$ cat src/rtl/lsu_pkg.sv
// Shared definitions for the load/store unit: RV32I funct3 encodings and FSM states.
package lsu_pkg;

  localparam logic [2:0] F3_B  = 3'b000;
  localparam logic [2:0] F3_H  = 3'b001;
  localparam logic [2:0] F3_W  = 3'b010;
  localparam logic [2:0] F3_BU = 3'b100;
  localparam logic [2:0] F3_HU = 3'b101;

  typedef enum logic [1:0] {IDLE, READ, WRITE, RESP} lsu_state_t;

  // Stores only have signed-less B/H/W encodings; loads add the unsigned variants.
  function automatic logic funct3_ok(input logic store, input logic [2:0] f3);
    if (store) return (f3 == F3_B) || (f3 == F3_H) || (f3 == F3_W);
    return (f3 == F3_B) || (f3 == F3_H) || (f3 == F3_W) || (f3 == F3_BU) || (f3 == F3_HU);
  endfunction

endpackage

$ cat src/rtl/lsu_align.sv
// Combinational lane handling: extracts/extends a load lane and merges a store lane into a word.
// Offsets are masked to the access size (halfword uses offset[1], word ignores the offset).
module lsu_align
  import lsu_pkg::*;
(
  input  logic [2:0]  funct3,
  input  logic [1:0]  offset,
  input  logic [31:0] word,
  input  logic [31:0] wdata,
  output logic [31:0] load_data,
  output logic [31:0] store_word
);

  logic [7:0]  byte_lane;
  logic [15:0] half_lane;

  always_comb begin
    byte_lane = word[{offset, 3'b000} +: 8];
    half_lane = word[{offset[1], 4'b0000} +: 16];

    case (funct3)
      F3_B:    load_data = {{24{byte_lane[7]}}, byte_lane};
      F3_BU:   load_data = {24'h0, byte_lane};
      F3_H:    load_data = {{16{half_lane[15]}}, half_lane};
      F3_HU:   load_data = {16'h0, half_lane};
      default: load_data = word;
    endcase

    store_word = word;
    case (funct3[1:0])
      2'b00:   store_word[{offset, 3'b000} +: 8] = wdata[7:0];
      2'b01:   store_word[{offset[1], 4'b0000} +: 16] = wdata[15:0];
      default: store_word = wdata;
    endcase
  end

endmodule

$ cat src/rtl/lsu_mem_master.sv
// Load/store initiator: turns RV32I loads/stores into word accesses, sub-word stores by read-modify-write.
// Define LSU_MISALIGN_CHECK_EN to reject misaligned halfword/word accesses instead of masking the offset.
module lsu_mem_master
  import lsu_pkg::*;
#(
  parameter int unsigned MEM_BYTES  = 16384,
  parameter logic [31:0] RESET_ADDR = 32'h0
) (
  input  logic        clk,
  input  logic        resetn,
  input  logic        req_valid,
  output logic        req_ready,
  input  logic        req_store,
  input  logic [2:0]  req_funct3,
  input  logic [31:0] req_addr,
  input  logic [31:0] req_wdata,
  output logic        resp_valid,
  input  logic        resp_ready,
  output logic [31:0] resp_rdata,
  output logic        resp_err,
  output logic [31:0] mem_address,
  output logic [31:0] mem_data_in,
  input  logic [31:0] mem_data_out,
  output logic        mem_we
);

  localparam logic [31:0] MEM_LIMIT = 32'(MEM_BYTES);

  lsu_state_t  state;
  logic [2:0]  funct3_q;
  logic        store_q;
  logic [31:0] wdata_q;
  logic [1:0]  offset_q;
  logic [31:0] load_data;
  logic [31:0] store_word;
  logic        misaligned;
  logic        req_err;

  always_comb begin
`ifdef LSU_MISALIGN_CHECK_EN
    misaligned = ((req_funct3[1:0] == 2'b01) && req_addr[0]) ||
                 ((req_funct3[1:0] == 2'b10) && (req_addr[1:0] != 2'b00));
`else
    misaligned = 1'b0;
`endif
    req_err = (req_addr >= MEM_LIMIT) || !funct3_ok(req_store, req_funct3) || misaligned;
  end

  lsu_align u_align (
    .funct3     (funct3_q),
    .offset     (offset_q),
    .word       (mem_data_out),
    .wdata      (wdata_q),
    .load_data  (load_data),
    .store_word (store_word)
  );

  // Every memory-facing signal is a flop so address/data never glitch while mem_we is high.
  always_ff @(posedge clk) begin
    if (!resetn) begin
      state       <= IDLE;
      req_ready   <= 1'b1;
      resp_valid  <= 1'b0;
      resp_rdata  <= 32'h0;
      resp_err    <= 1'b0;
      mem_we      <= 1'b0;
      mem_address <= RESET_ADDR;
      mem_data_in <= 32'h0;
      funct3_q    <= F3_B;
      store_q     <= 1'b0;
      wdata_q     <= 32'h0;
      offset_q    <= 2'b00;
    end else begin
      case (state)
        IDLE: begin
          if (req_valid) begin
            funct3_q    <= req_funct3;
            store_q     <= req_store;
            wdata_q     <= req_wdata;
            offset_q    <= req_addr[1:0];
            mem_address <= {req_addr[31:2], 2'b00};
            req_ready   <= 1'b0;
            resp_rdata  <= 32'h0;
            resp_err    <= req_err;
            if (req_err) begin
              resp_valid <= 1'b1;
              state      <= RESP;
            end else if (req_store && (req_funct3 == F3_W)) begin
              mem_data_in <= req_wdata;
              mem_we      <= 1'b1;
              state       <= WRITE;
            end else begin
              state <= READ;
            end
          end
        end
        READ: begin
          if (store_q) begin
            mem_data_in <= store_word;
            mem_we      <= 1'b1;
            state       <= WRITE;
          end else begin
            resp_rdata <= load_data;
            resp_valid <= 1'b1;
            state      <= RESP;
          end
        end
        WRITE: begin
          mem_we     <= 1'b0;
          resp_valid <= 1'b1;
          state      <= RESP;
        end
        RESP: begin
          if (resp_ready) begin
            resp_valid <= 1'b0;
            req_ready  <= 1'b1;
            state      <= IDLE;
          end
        end
        default: state <= IDLE;
      endcase
    end
  end

endmodule
$ cat config.mk
export PLATFORM = asap7
export DESIGN_NAME = lsu_mem_master
export DESIGN_NICKNAME = d
export VERILOG_FILES = /design/src/rtl/lsu_pkg.sv /design/src/rtl/lsu_align.sv /design/src/rtl/lsu_mem_master.sv
export SDC_FILE = /design/constraint.sdc
export NUM_CORES = 1
export LEC_CHECK = 0
export BUFFER_PORTS_ARGS = -buffer_cell BUFx2_ASAP7_75t_R
export CAP_MARGIN = 20
export CORE_MARGIN = 1
export CORE_UTILIZATION = 50
export CORNER = TC
export CTS_BUF_LIST = BUFx4_ASAP7_75t_R BUFx8_ASAP7_75t_R
export CTS_CLUSTER_DIAMETER = 10
export CTS_CLUSTER_SIZE = 25
export DETAILED_ROUTE_END_ITERATION = 16
export GPL_ROUTABILITY_DRIVEN = 0
export PLACE_DENSITY_LB_ADDON = 0.25
export SETUP_SLACK_MARGIN = 5.0
export SKIP_CTS_REPAIR_TIMING = 1
export SYNTH_ARGS = -nofsm -noshare
export SYNTH_HDL_FRONTEND = slang
export SYNTH_SLANG_ARGS = --single-unit
$ cat constraint.sdc
# times in ps, capacitances in fF
create_clock -name clk -period 265 [get_ports clk]
set_input_delay 53 -clock clk [delete_from_list [all_inputs] [get_ports clk]]
set_output_delay 53 -clock clk [all_outputs]
set_load 2 [all_outputs]
$ cat asap7_excerpts/config.mk
# Excerpt of asap7/config.mk
# A value set with ?= is a default, which the design's own settings replace.
export DONT_USE_CELLS          = *x1p*_ASAP7* *xp*_ASAP7*
export DONT_USE_CELLS          += SDF* ICG*
export IO_PLACER_H             ?= M4
export IO_PLACER_V             ?= M5
export MIN_ROUTING_LAYER       ?= M2
export MIN_CLK_ROUTING_LAYER   ?= M4
export MAX_ROUTING_LAYER       ?= M7
$ cat asap7_excerpts/tech.lef
# Excerpt of asap7/lef/asap7_tech_1x_201209.lef
LAYER M2
  TYPE ROUTING ;
  DIRECTION HORIZONTAL ;
  WIDTH 0.018 ;
  PITCH 0.045 0.036 ;
END M2
LAYER M3
  TYPE ROUTING ;
  DIRECTION VERTICAL ;
  PITCH 0.036 ;
  WIDTH 0.018 ;
END M3
LAYER M4
  TYPE ROUTING ;
  DIRECTION HORIZONTAL ;
  PITCH 0.048 ;
  WIDTH 0.024 ;
END M4
LAYER M5
  TYPE ROUTING ;
  DIRECTION VERTICAL ;
  PITCH 0.048 ;
  WIDTH 0.024 ;
END M5
LAYER M6
  TYPE ROUTING ;
  DIRECTION HORIZONTAL ;
  PITCH 0.064 ;
  WIDTH 0.032 ;
END M6
LAYER M7
  TYPE ROUTING ;
  DIRECTION VERTICAL ;
  PITCH 0.064 ;
  WIDTH 0.032 ;
  TYPE ROUTING ;
  DIRECTION VERTICAL ;
END M7
# Excerpt of asap7/lef/asap7sc7p5t_28_R_1x_220121a.lef
SITE asap7sc7p5t
  CLASS CORE ;
  SIZE 0.054 BY 0.270 ;
END asap7sc7p5t
$ cat asap7_excerpts/setRC.tcl
# Excerpt of asap7/setRC.tcl
# kohm/um and fF/um, for estimates until the routed wires are extracted.
set_layer_rc -layer M2 -resistance 4.62311E-02 -capacitance 1.84542E-01
set_layer_rc -layer M3 -resistance 3.63251E-02 -capacitance 1.53955E-01
set_layer_rc -layer M4 -resistance 2.03083E-02 -capacitance 1.89434E-01
set_layer_rc -layer M5 -resistance 1.93005E-02 -capacitance 1.71593E-01
set_layer_rc -layer M6 -resistance 1.18619E-02 -capacitance 1.76146E-01
set_layer_rc -layer M7 -resistance 1.25311E-02 -capacitance 1.47030E-01
set_wire_rc -signal -resistance 3.23151E-02 -capacitance 1.73323E-01
set_wire_rc -clock -resistance 5.13971E-02 -capacitance 1.44549E-01
$ cat asap7_excerpts/cells.lib
/* Parts of the Liberty data used for synthesis and timing (excerpt, values as in the source). It
   holds, for a selection of cell families, the type with the most total area after synthesis of the
   first run. It also covers part of the worst setup path after synthesis of the first run. Delay
   tables are given for some arcs of that path, cut to the rows and columns near its slews and
   loads. Of an arc's conditions, only those that set its delay on the path are kept. Units and
   nominal conditions, the same in each file, are given once. Everything else is left out. */
/* asap7/lib/NLDM/asap7sc7p5t_INVBUF_RVT_TT_nldm_220122.lib.gz */
library (asap7sc7p5t_INVBUF_RVT_TT_nldm_211120) {
  delay_model : table_lookup;
  capacitive_load_unit (1,ff);
  leakage_power_unit : "1pW";
  time_unit : "1ps";
  voltage_unit : "1V";
  input_threshold_pct_fall : 50;
  input_threshold_pct_rise : 50;
  nom_temperature : 25;
  nom_voltage : 0.7;
  output_threshold_pct_fall : 50;
  output_threshold_pct_rise : 50;
  slew_lower_threshold_pct_fall : 10;
  slew_lower_threshold_pct_rise : 10;
  slew_upper_threshold_pct_fall : 90;
  slew_upper_threshold_pct_rise : 90;
  operating_conditions (PVT_0P7V_25C) {
    process : 1;
    temperature : 25;
    voltage : 0.7;
  }
  lu_table_template (delay_template_7x7_x1) {
    variable_1 : input_net_transition;
    variable_2 : total_output_net_capacitance;
  }
  cell (BUFx2_ASAP7_75t_R) {
    area : 0.0729;
    leakage_power () {
      value : 136.426;
    }
    pin (Y) {
      direction : output;
      function : "A";
      timing () {
        related_pin : "A";
        timing_sense : positive_unate;
        timing_type : combinational;
        cell_fall (delay_template_7x7_x1) {
          index_1 ("10, 20");
          index_2 ("2.88, 5.76, 11.52, 23.04");
          values ( \
            "23.2247, 28.4881, 38.1668, 57.0363", \
            "26.8191, 32.0155, 41.7962, 60.6564" \
          );
        }
      }
    }
    pin (A) {
      direction : input;
      capacitance : 0.534279;
    }
  }
  cell (BUFx6f_ASAP7_75t_R) {
    area : 0.1458;
    pin (Y) {
      direction : output;
      function : "A";
      timing () {
        related_pin : "A";
        timing_sense : positive_unate;
        timing_type : combinational;
        cell_fall (delay_template_7x7_x1) {
          index_1 ("5, 10, 20, 40");
          index_2 ("5.76, 11.52");
          values ( \
            "18.1043, 21.8641", \
            "19.9362, 23.7036", \
            "23.4789, 27.2467", \
            "29.6023, 33.501" \
          );
        }
      }
    }
    pin (A) {
      direction : input;
      capacitance : 1.20287;
    }
  }
  cell (INVx1_ASAP7_75t_R) {
    area : 0.04374;
    leakage_power () {
      value : 51.1588;
    }
    pin (Y) {
      direction : output;
      function : "!A";
    }
    pin (A) {
      direction : input;
      capacitance : 0.619928;
    }
  }
}
/* asap7/lib/NLDM/asap7sc7p5t_OA_RVT_TT_nldm_211120.lib.gz */
library (asap7sc7p5t_OA_RVT_TT_nldm_211120) {
  lu_table_template (delay_template_7x7_x1) {
    variable_1 : input_net_transition;
    variable_2 : total_output_net_capacitance;
  }
  cell (OA211x2_ASAP7_75t_R) {
    area : 0.11664;
    leakage_power () {
      value : 158.446;
    }
    pin (Y) {
      direction : output;
      function : "(A1 * B * C) + (A2 * B * C)";
      timing () {
        related_pin : "B";
        timing_sense : positive_unate;
        timing_type : combinational;
        when : "(A1 * !A2 * C)";
        cell_rise (delay_template_7x7_x1) {
          index_1 ("10, 20");
          index_2 ("1.44, 2.88");
          values ( \
            "28.1596, 32.3016", \
            "30.5514, 34.6914" \
          );
        }
      }
    }
    pin (A1) {
      direction : input;
      capacitance : 0.488092;
    }
    pin (A2) {
      direction : input;
      capacitance : 0.516908;
    }
    pin (B) {
      direction : input;
      capacitance : 0.393812;
    }
    pin (C) {
      direction : input;
      capacitance : 0.404454;
    }
  }
  cell (OA31x2_ASAP7_75t_R) {
    area : 0.2187;
    pin (Y) {
      direction : output;
      function : "(A1 * B1) + (A2 * B1) + (A3 * B1)";
      timing () {
        related_pin : "A2";
        timing_sense : positive_unate;
        timing_type : combinational;
        cell_fall (delay_template_7x7_x1) {
          index_1 ("20, 40");
          index_2 ("1.44, 2.88");
          values ( \
            "27.5846, 31.1155", \
            "31.8682, 35.4348" \
          );
        }
      }
    }
    pin (A1) {
      direction : input;
      capacitance : 0.881756;
    }
    pin (A2) {
      direction : input;
      capacitance : 0.886317;
    }
    pin (A3) {
      direction : input;
      capacitance : 1.06364;
    }
    pin (B1) {
      direction : input;
      capacitance : 0.5018;
    }
  }
  cell (OAI21x1_ASAP7_75t_R) {
    area : 0.11664;
    pin (Y) {
      direction : output;
      function : "(!A1 * !A2) + (!B)";
      timing () {
        related_pin : "A2";
        timing_sense : negative_unate;
        timing_type : combinational;
        cell_rise (delay_template_7x7_x1) {
          index_1 ("10, 20, 40");
          index_2 ("0.72, 1.44");
          values ( \
            "11.6909, 14.5349", \
            "14.1583, 17.2087", \
            "17.7709, 21.4119" \
          );
        }
      }
    }
    pin (A1) {
      direction : input;
      capacitance : 1.1124;
    }
    pin (A2) {
      direction : input;
      capacitance : 0.952497;
    }
    pin (B) {
      direction : input;
      capacitance : 1.25069;
    }
  }
}
/* asap7/lib/NLDM/asap7sc7p5t_SEQ_RVT_TT_nldm_220123.lib */
library (asap7sc7p5t_SEQ_RVT_TT_nldm_220123) {
  cell (DFFHQNx1_ASAP7_75t_R) {
    area : 0.2916;
    leakage_power () {
      value : 229.737;
    }
    pin (QN) {
      direction : output;
      function : "IQN";
    }
    pin (CLK) {
      direction : input;
      capacitance : 0.474736;
    }
    pin (D) {
      direction : input;
      capacitance : 0.558822;
    }
    ff (IQN,IQNN) {
      clocked_on : "CLK";
      next_state : "!D";
    }
  }
}
/* asap7/lib/NLDM/asap7sc7p5t_SIMPLE_RVT_TT_nldm_211120.lib.gz */
library (asap7sc7p5t_SIMPLE_RVT_TT_nldm_211120) {
  lu_table_template (delay_template_7x7_x1) {
    variable_1 : input_net_transition;
    variable_2 : total_output_net_capacitance;
  }
  cell (OR4x1_ASAP7_75t_R) {
    area : 0.10206;
    pin (Y) {
      direction : output;
      function : "(A) + (B) + (C) + (D)";
      timing () {
        related_pin : "D";
        timing_sense : positive_unate;
        timing_type : combinational;
        cell_fall (delay_template_7x7_x1) {
          index_1 ("5, 10");
          index_2 ("0.72, 1.44");
          values ( \
            "36.674, 40.7448", \
            "37.6846, 41.7428" \
          );
        }
      }
    }
    pin (A) {
      direction : input;
      capacitance : 0.596175;
    }
    pin (B) {
      direction : input;
      capacitance : 0.551855;
    }
    pin (C) {
      direction : input;
      capacitance : 0.547777;
    }
    pin (D) {
      direction : input;
      capacitance : 0.567232;
    }
  }
}
# == Cells and area after synthesis of the first run, for the excerpt's cell types ==
# synth_cell_usage
lib_cell,n,area_um2
DFFHQNx1,138,40.241
OA211x2,106,12.364
INVx1,124,5.424
BUFx2,73,5.322
OAI21x1,34,3.966
OA31x2,4,0.875
BUFx6f,3,0.437
OR4x1,3,0.306
types not in the excerpt (22),416,44.965
total,901,113.899

# == Worst setup path after synthesis of the first run, arc by arc ==
# OpenSTA, ideal clock, no wires.
# synth_path_start
path_type,input -> register
port_arrival_ps,53.0
# synth_arcs
lib_cell,pins,edges,input_transition_ps,fanout,load_fF,arc_delay_ps
OR4x1,D -> Y,fall -> fall,0.0,1,0.51,34.4
OR5x1,E -> Y,fall -> fall,12.5,3,1.91,53.9
OA31x2,A2 -> Y,fall -> fall,24.9,1,1.20,28.1
BUFx6f,A -> Y,fall -> fall,12.6,9,7.81,22.2
BUFx2,A -> Y,fall -> fall,13.6,10,9.52,36.1
OAI21x1,A2 -> Y,fall -> rise,35.9,1,0.39,15.4
OA211x2,B -> Y,rise -> rise,19.7,1,0.56,28.0
# synth_capture
arrival_time_ps,271.1
required_time_ps,244.9
setup_slack_ps,-26.2

==> results of run 1 <==
layout make-up:
type	instances	area (um2)	share of cell area [%]
clock buffers	19	3.25	2.25
repair buffers	319	27.4	19.0
well taps	110	3.21	2.22
multi-input cells	554	62.5	43.4
clock inverters	13	1.97	1.37
tie cells	2	0.0875	0.0607
flip-flops and latches	138	40.3	27.9
inverters	124	5.50	3.81
flip-flops by register name (all words and copies together), names as in the netlist:
| name | flops |
|---|---|
| offset_q | 2 |
| store_q | 1 |
| funct3_q | 3 |
| resp_valid | 1 |
| mem_we | 1 |
| mem_address | 30 |
| resp_err | 1 |
| state | 2 |
| mem_data_in | 32 |
| wdata_q | 32 |
| req_ready | 1 |
| resp_rdata | 32 |
power breakdown:
| group | internal [mW] | switching [mW] |
|---|---|---|
| Clock | 0.265 | 0.280 |
| Sequential | 0.691 | 0.0346 |
| Combinational | 0.302 | 0.282 |
| Total | 1.26 | 0.596 |
cells in the final DEF (no fill, tap or decap), types with 5 or more instances in the layout:
cell and instances:
DFFHQNx1 135, INVx5 5, AOI21x1 15, NOR2x1 24, OA21x2 74, NAND2x1 45, INVx2 5, BUFx2 236
BUFx6f 19, INVx1 119, OR3x1 12, AO21x1 41, AO32x1 25, AND2x2 22, NAND2x2 9, OA22x2 7
AND3x1 13, AO22x1 8, AOI211x1 9, BUFx3 53, AO211x2 8, OA211x2 106, OR2x2 49, OA222x2 16
AO221x1 8, BUFx8 18, OAI21x1 34, AO31x2 9
layer usage:
layer	global-route usage, %	share of wire, %	wire, um
M2	28.0	35	1080
M3	23.6	48	1460
M4	3.89	12	379
M5	3.63	4.3	132
M6	0	0	0
M7	0	0	0
path summary, 6_finish.rpt:
path | end | from | cells past startpoint
max reg2reg | mem_data_in[31] | state[0] | 8
min reg2reg | req_ready | req_ready | 1
min | wdata_q[17] | req_wdata[17] | 2
max | mem_data_in[31] | state[0] | 8
cells by family after synthesis:
kind of cell,Yosys count,share of synthesized area [%]
compound gates,364,39.1
simple gates,188,14.9
flops,138,35.3
other cells,1,0.0384
buf+inv,210,10.6
through the flow:
step | instance area, um2 | util, % | hold WS, ps | TNS (ps)
after global routing | 144 | 64.5 | 0.503 | -41.1
final | 144 | 64.5 | 5.26 | 0
after floorplan | 114 | - | 50.3 | -149
after CTS | 138 | 61.8 | 0.809 | -612
after detailed placement | 133 | 59.4 | 52.3 | -1402
after global placement | 133 | 59.4 | 51.9 | -1176
==> impl_metrics.tcl, run 1 <==
set metrics [dict create \
    fillers 1225 \
    synth.most_common_cell "DFFHQNx1" \
    critPathSlowestCell "DFFHQNx1" \
    r2r_setup_slack_ps 2 \
    core-area_um2 224 \
    skew_ps 5.63 \
    fin_nets 1260 \
    syn-instance-count 901 \
    power_density_nw_per_um2 12900 \
    max-slew-margin-rel_pct 71.1 \
    drive_gt1_share_pct 57.1 \
    cp_cell_sequence "BUFx3 > NAND2x2 > OR2x6 > OA21x2 > BUFx6f > BUFx16f > OAI21x1 > OA211x2" \
    die_width_um 17.1 \
    grt_max_degree 96 \
    synthArstFlopShare_pct 0 \
    start_util_pct 50.9 \
    final_antenna_net_count 0 \
    port_buffers 201 \
    fmax_mhz 3800 \
    critPathCaptureType "register" \
    cts_buffers 17 \
    dp_cells 1195 \
    worstSetupStartpointType "register" \
    die_area_um2 292 \
    root_buffer "BUFx4" \
    cts.sinks 138 \
    htree_levels 4 \
    synth_top_area_cell "DFFHQNx1" \
    ys_seq_area_share_pct 35.3 \
    diodes 0 \
    drv_cap 0 \
    synth_cell_types 30 \
    status "completed" \
    final_cells 1279 \
    hold_class "in -> reg" \
    drtPass1Iterations 4 \
    vias 9689 \
    route.detailed.drc 0 \
    grt_first_pass_wirelength_um 4430 \
    dp.final_hpwl_um 2210 \
    critical_path.max_fanout 6 \
    tightest_slew_ps 92.6 \
    cp_top_family "buffers and inverters" \
    synth_top_area_share_pct 35.3 \
    worstPathRequired_ps 339 \
    area_delta_synth_final_pct 26.6 \
    grt_overflow_total 0 \
    synthFlopType "DFFHQNx1" \
    fp.dieH_um 17.1 \
    ys_warn_count 1 \
    cp.arrival_ps 337 \
    grt_pass1_vias 8578 \
    num_rows 55 \
    grtUsageTotal_pct 12.1 \
    rsz0062_at_grt "yes" \
    ios 204 \
    synthTopCellsByCount "DFFHQNx1 (138), INVx1 (124), OA211x2 (106)" \
    cts_buffer_depth 2 \
    ir_worst_vdd_mv 5.56 \
    drv_slew 0 \
    synth-seq-cells 138 \
    cts_tree "done" \
    slowest_delay_ps 61 \
    setup-violations-final 0 \
    place_ws_ps -31.0 \
    p_total_mw 1.85 \
    first_iter_violations 245 \
    vias_per_cell 7.58 \
    wire_per_inst_um 2.39 \
    crit_buf_inv 3 \
    synth_area_um2 114 \
    period_needed_ps 263 \
    avgSynthCellArea_um2 0.126 \
    clk_pin_slew_ps 18 \
    clk_latency_ps 81 \
    critical_path_class "reg -> reg" \
    post-route-period-util_pct 99.3 \
    hold_violations 0 \
    p_leak_nw 136 \
    setup_ws_ps 1.96 \
    routed_wl_um 3050 \
    synthTopCellsByArea "DFFHQNx1 (35%), OA211x2 (11%), OA21x2 (6.5%)" \
]
(Power assumes the default switching activity.)
==> run 2, diff against run 1 <==
--- a/config.mk
+++ b/config.mk
@@ -16,7 +16,6 @@
 export DETAILED_ROUTE_END_ITERATION = 16
 export GPL_ROUTABILITY_DRIVEN = 0
 export PLACE_DENSITY_LB_ADDON = 0.25
-export SETUP_SLACK_MARGIN = 5.0
 export SKIP_CTS_REPAIR_TIMING = 1
 export SYNTH_ARGS = -nofsm -noshare
 export SYNTH_HDL_FRONTEND = slang
==> run 2 against run 1 <==
  * The run now ends with setup timing unresolved
  * Critical endpoint is now mem_data_in[15]
  * Utilization fell by 1.5 points
  * Final cell count is 2.6% lower
  * Sequential power is essentially flat
  * Routed wire length is 4.9% lower
  * Fmax is 1.0% lower
  * Non-clock buffer count fell by 31
==> impl_metrics.tcl, run 2 (synthesized netlist as in run 1, its figures left out) <==
set metrics [dict create \
    status "finished with violations" \
    violations "setup timing" \
    cp_cell_sequence "NAND2x1 > OR3x1 > OA222x2 > AOI211x1 > AO32x1" \
    first_iter_violations 201 \
    slowest_delay_ps 80 \
    setup-violations-final 1 \
    cts_buffers 17 \
    ios 204 \
    fmax_mhz 3760 \
    dp_cells 1190 \
    wire_per_inst_um 2.33 \
    cts.sinks 138 \
    drtPass1Iterations 5 \
    num_rows 55 \
    start_util_pct 50.9 \
    cts_tree "done" \
    clk_pin_slew_ps 20 \
    p_sw_share_pct 33.3 \
    root_buffer "BUFx4" \
    grtUsageTotal_pct 11.9 \
    route.detailed.drc 0 \
    fp.dieH_um 17.1 \
    critPathCaptureType "register" \
    grt_pass1_vias 8579 \
    diodes 0 \
    period_needed_ps 266 \
    stdcell_area_um2 141 \
    p_int_mw 1.22 \
    max-slew-margin-rel_pct 67.9 \
    cp.arrival_ps 339 \
    grt_first_pass_wirelength_um 4390 \
    drt-m2-wl_um 1050 \
    clk_latency_ps 80 \
    worstSetupStartpointType "register" \
    most-common-layout-cells "BUFx2 (223), DFFHQNx1 (137), INVx1 (122)" \
    cts_buffer_depth 2 \
    skew_ps 5.67 \
    power.switching_mw 0.608 \
    core-area_um2 224 \
    port_buffers 201 \
    worstPathRequired_ps 339 \
    setup_ws_ps -0.696 \
    p_clk_share_pct 30.4 \
    drive_gt1_share_pct 54.8 \
    critPathSlowestCell "DFFHQNx2" \
    wl_m4_um 333 \
    hold_class "in -> reg" \
    critical_path_class "reg -> reg" \
    placed_area_um2 132 \
    hold_violations 0 \
    wl_m3_um 1380 \
    power_density_nw_per_um2 13000 \
    seqPwrFrac_pct 39.6 \
    vias 9524 \
    htree_levels 4 \
    vias_per_cell 7.64 \
    final_antenna_net_count 0 \
    tightest_slew_ps 103 \
    grt_max_degree 64 \
    area_delta_synth_final_pct 23.6 \
    dp.final_hpwl_um 2200 \
    final_cells 1246 \
    ir_worst_vdd_mv 5.95 \
    routed_wl_um 2900 \
    drv_slew 0 \
    mostFrequentLayoutCell "BUFx2" \
    reg_top3 "mem_data_in x32, resp_rdata x32, wdata_q x32" \
    die_area_um2 292 \
    critical_path.max_fanout 7 \
    grt_overflow_total 0 \
    combPwrFrac_pct 29.9 \
    fillers 1192 \
    fin_nets 1227 \
    drv_cap 0 \
    post-route-period-util_pct 100 \
    rsz0062_at_grt "yes" \
    die_width_um 17.1 \
    top_layer_used "M5" \
    p_leak_nw 128 \
]
-- run 2: changes by cell type in the layout (fill, tap and decap cells not counted), sizes merged --
cell / before / now
BUF: 338 / 305
CKINVDC: 3 / 8
INV: 134 / 131
OA21: 74 / 73
OR2: 52 / 51
-- run 2: power by group through the flow --
stage          clock network (mW)  logic, mW  registers, mW
2_1_floorplan                   0      0.402          0.740
3_3_place_gp                    0      0.531          0.747
3_5_place_dp                    0      0.533          0.747
4_1_cts                     0.558      0.535          0.724
5_1_grt                     0.579      0.568          0.725
6_report                    0.556      0.546          0.724
-- run 2: stage by stage --
| step | hold slack (ps) | setup slack, ps | utilization [%] | TNS (ps) | power (mW) |
|---|---|---|---|---|---|
| 6_report | 4.62 | -0.696 | 62.9 | -0.696 | 1.83 |
| 4_1_cts | 1.22 | -4.65 | 62.0 | -47.9 | 1.82 |
| 5_1_grt | -0.0175 | -7.06 | 62.9 | -66.8 | 1.87 |
| 3_5_place_dp | 52.1 | -32.1 | 59.2 | -866 | 1.28 |
| 3_3_place_gp | 51.9 | -30.1 | 59.2 | -807 | 1.28 |
| 2_1_floorplan | 50.3 | -6.22 | - | -149 | 1.14 |
-- run 2: worst paths after layout --
kind                                    from         endpoint  slack, ps  cells after the start
worst min-delay path            req_addr[24]  mem_address[24]          5                      2
worst min register to register     req_ready        req_ready         52                      1
worst max register to register   funct3_q[1]  mem_data_in[15]       -0.7                      5
worst max-delay path             funct3_q[1]  mem_data_in[15]       -0.7                      5
-- run 2: area by class of cell --
class,count,area [um2],area share (%)
Multi-Input combinational cell,552,61.7,43.9
Sequential cell,138,40.3,28.6
Timing Repair Buffer,288,23.7,16.8
Inverter,124,5.45,3.87
Clock inverter,15,3.40,2.41
Tap cell,110,3.21,2.28
Clock buffer,17,2.90,2.06
Tie cell,2,0.0875,0.0622
-- run 2: metal layers --
layer	GRT usage (%)	up-vias
M3	23.4	705
M5	3.45	0
M1	-	3621
M2	27.5	5059
M6	0	0
M4	3.97	139
M7	0	-
-- run 2: critical path: cells and delay by family (launching register included) --
kind             cells  cell delay [ps]
AO/OA/AOI/OAI        3               98
flip-flops           1               80
AND/OR/NAND/NOR      2               79
==> run 3, diff against run 2 <==
--- a/config.mk
+++ b/config.mk
@@ -16,6 +16,7 @@
 export DETAILED_ROUTE_END_ITERATION = 16
 export GPL_ROUTABILITY_DRIVEN = 0
 export PLACE_DENSITY_LB_ADDON = 0.25
+export REMOVE_ABC_BUFFERS = 1
 export SKIP_CTS_REPAIR_TIMING = 1
 export SYNTH_ARGS = -nofsm -noshare
 export SYNTH_HDL_FRONTEND = slang
==> run 3 against run 2 <==
  * The flow still finishes with violations (setup timing)
  * Via count grew 0.65%
  * Worst hold slack gained 0.90 ps
  * Sequential power is essentially flat
  * Utilization is essentially flat
==> impl_metrics.tcl, run 3 (synthesized netlist as in run 1, its figures left out) <==
set metrics [dict create \
    drive_gt1_share_pct 55.5 \
    fmax_mhz 3740 \
    final_antenna_net_count 0 \
    r2r_setup_slack_ps -2 \
    utilization_pct 62.9 \
    min_from "req_addr[5]" \
    whs_path_depth 2 \
    dp.final_hpwl_um 2170 \
    setup_ws_ps -2.04 \
    drv_cap 0 \
    drv_slew 0 \
    slowest_delay_ps 58 \
    critPathSlowestCell "DFFHQNx1" \
    power_density_nw_per_um2 12900 \
    drtPass1Iterations 4 \
    routed_wl_um 2980 \
    route.detailed.drc 0 \
    cp_common_cell "NAND2x1" \
    fin_nets 1227 \
    final_cells 1246 \
    grt_pass1_vias 8713 \
    grt_first_pass_wirelength_um 4420 \
    start_util_pct 50.9 \
    fp.dieH_um 17.1 \
    critical_path_class "reg -> reg" \
    wl_m3_um 1390 \
    fillers 1258 \
    tightest_slew_ps 123 \
    grtUsageTotal_pct 12.1 \
    max-slew-margin-rel_pct 61.6 \
    num_rows 55 \
    most-common-layout-cells "BUFx2 (206), DFFHQNx1 (138), INVx1 (122)" \
    vias 9586 \
    cts_tree "done" \
    die_width_um 17.1 \
    setup-violations-final 9 \
    drt-m2-wl_um 1050 \
    clk_pin_slew_ps 18 \
    p_total_mw 1.81 \
    reg2regPathDepth 6 \
    critPathCaptureType "register" \
    clk_latency_ps 79 \
    hold_class "in -> reg" \
    cts_buffers 17 \
    worstSetupStartpointType "register" \
    wire_per_inst_um 2.39 \
    p_leak_nw 131 \
    post-route-period-util_pct 101 \
    critical_path.max_fanout 40 \
    hold_ws_ps 5.53 \
    cp.arrival_ps 338 \
    hold_end "mem_address[5]" \
    cp_cell_sequence "INVx1 > NAND2x1 > BUFx24 > NAND2x1 > OAI21x1 > OA211x2" \
    period_needed_ps 267 \
    ir_worst_vdd_mv 4.53 \
    hold_violations 0 \
    dp_cells 1182 \
    cts_buffer_depth 2 \
    cts.sinks 138 \
    place_ws_ps -43.6 \
    rsz0062_at_grt "yes" \
    ios 204 \
    grt_overflow_total 0 \
    area_delta_synth_final_pct 23.5 \
    port_buffers 201 \
    root_buffer "BUFx4" \
    status "finished with violations" \
    reg_top3 "mem_data_in x32, resp_rdata x32, wdata_q x32" \
    grt_max_degree 96 \
    diodes 0 \
    core-area_um2 224 \
    htree_levels 4 \
    first_iter_violations 217 \
    skew_ps 5.43 \
    wl_m4_um 438 \
    vias_per_cell 7.69 \
    mostFrequentLayoutCell "BUFx2" \
    regToRegStartpoint "state[0]" \
    r2r_end "mem_data_in[29]" \
    die_area_um2 292 \
    violations "setup timing" \
    worstPathRequired_ps 336 \
]
run 3: cell count changes in the layout (fill, tap and decap cells not counted), sizes merged:
| cell | previous run | this run |
|---|---|---|
| OA21 | 73 | 74 |
| OR2 | 51 | 53 |
| INV | 131 | 137 |
| CKINVDC | 8 | 0 |
| BUF | 305 | 304 |
run 3: worst max-delay path by stage:
stage                      endpoint  slack, ps  cells after the start         start
floorplan            resp_rdata[16]       -253                      5   offset_q[1]
global placement    mem_data_in[28]        -42                      7  req_addr[23]
detailed placement  mem_data_in[11]        -44                      7  req_addr[23]
CTS                   resp_rdata[2]         -4                      7   offset_q[0]
global route            wdata_q[31]         -6                      6      state[0]
finish              mem_data_in[29]         -2                      6      state[0]
run 3: layout make-up:
type	count	area [um2]	share of cell area [%]
Tie cell	2	0.0875	0.0622
Tap cell	110	3.21	2.28
Sequential cell	138	40.2	28.6
Clock inverter	13	1.17	0.829
Clock buffer	19	3.18	2.26
Multi-Input combinational cell	555	62.8	44.6
Inverter	124	5.45	3.88
Timing Repair Buffer	285	24.6	17.5
run 3: power breakdown:
part / switching [mW] / internal, mW
Sequential: 0.0344 / 0.692
Combinational: 0.277 / 0.294
Clock: 0.263 / 0.253
Total: 0.575 / 1.24
run 3: routing by layer:
layer,up-vias,GRT usage (%),share of wire [%]
M7,-,0,0
M1,3624,-,-
M6,0,0,0
M2,5054,27.7,35
M5,4,2.91,3.3
M3,785,23.0,47
M4,119,5.49,15
run 3: per-stage QoR:
stage	cell area (um2)	TNS [ps]
after CTS	136	-29.1
after detailed placement	132	-1371
after global routing	141	-90.0
after floorplan	107	-21719
after global placement	132	-1326
final	141	-11.2
run 3: worst max-delay path, delay by kind of cell (launching register included):
family,cells,cell delay (ps)
AOI/OAI and AO/OA,2,49
DFF,1,58
buffers and inverters,2,61
and+or+nand+nor,2,57
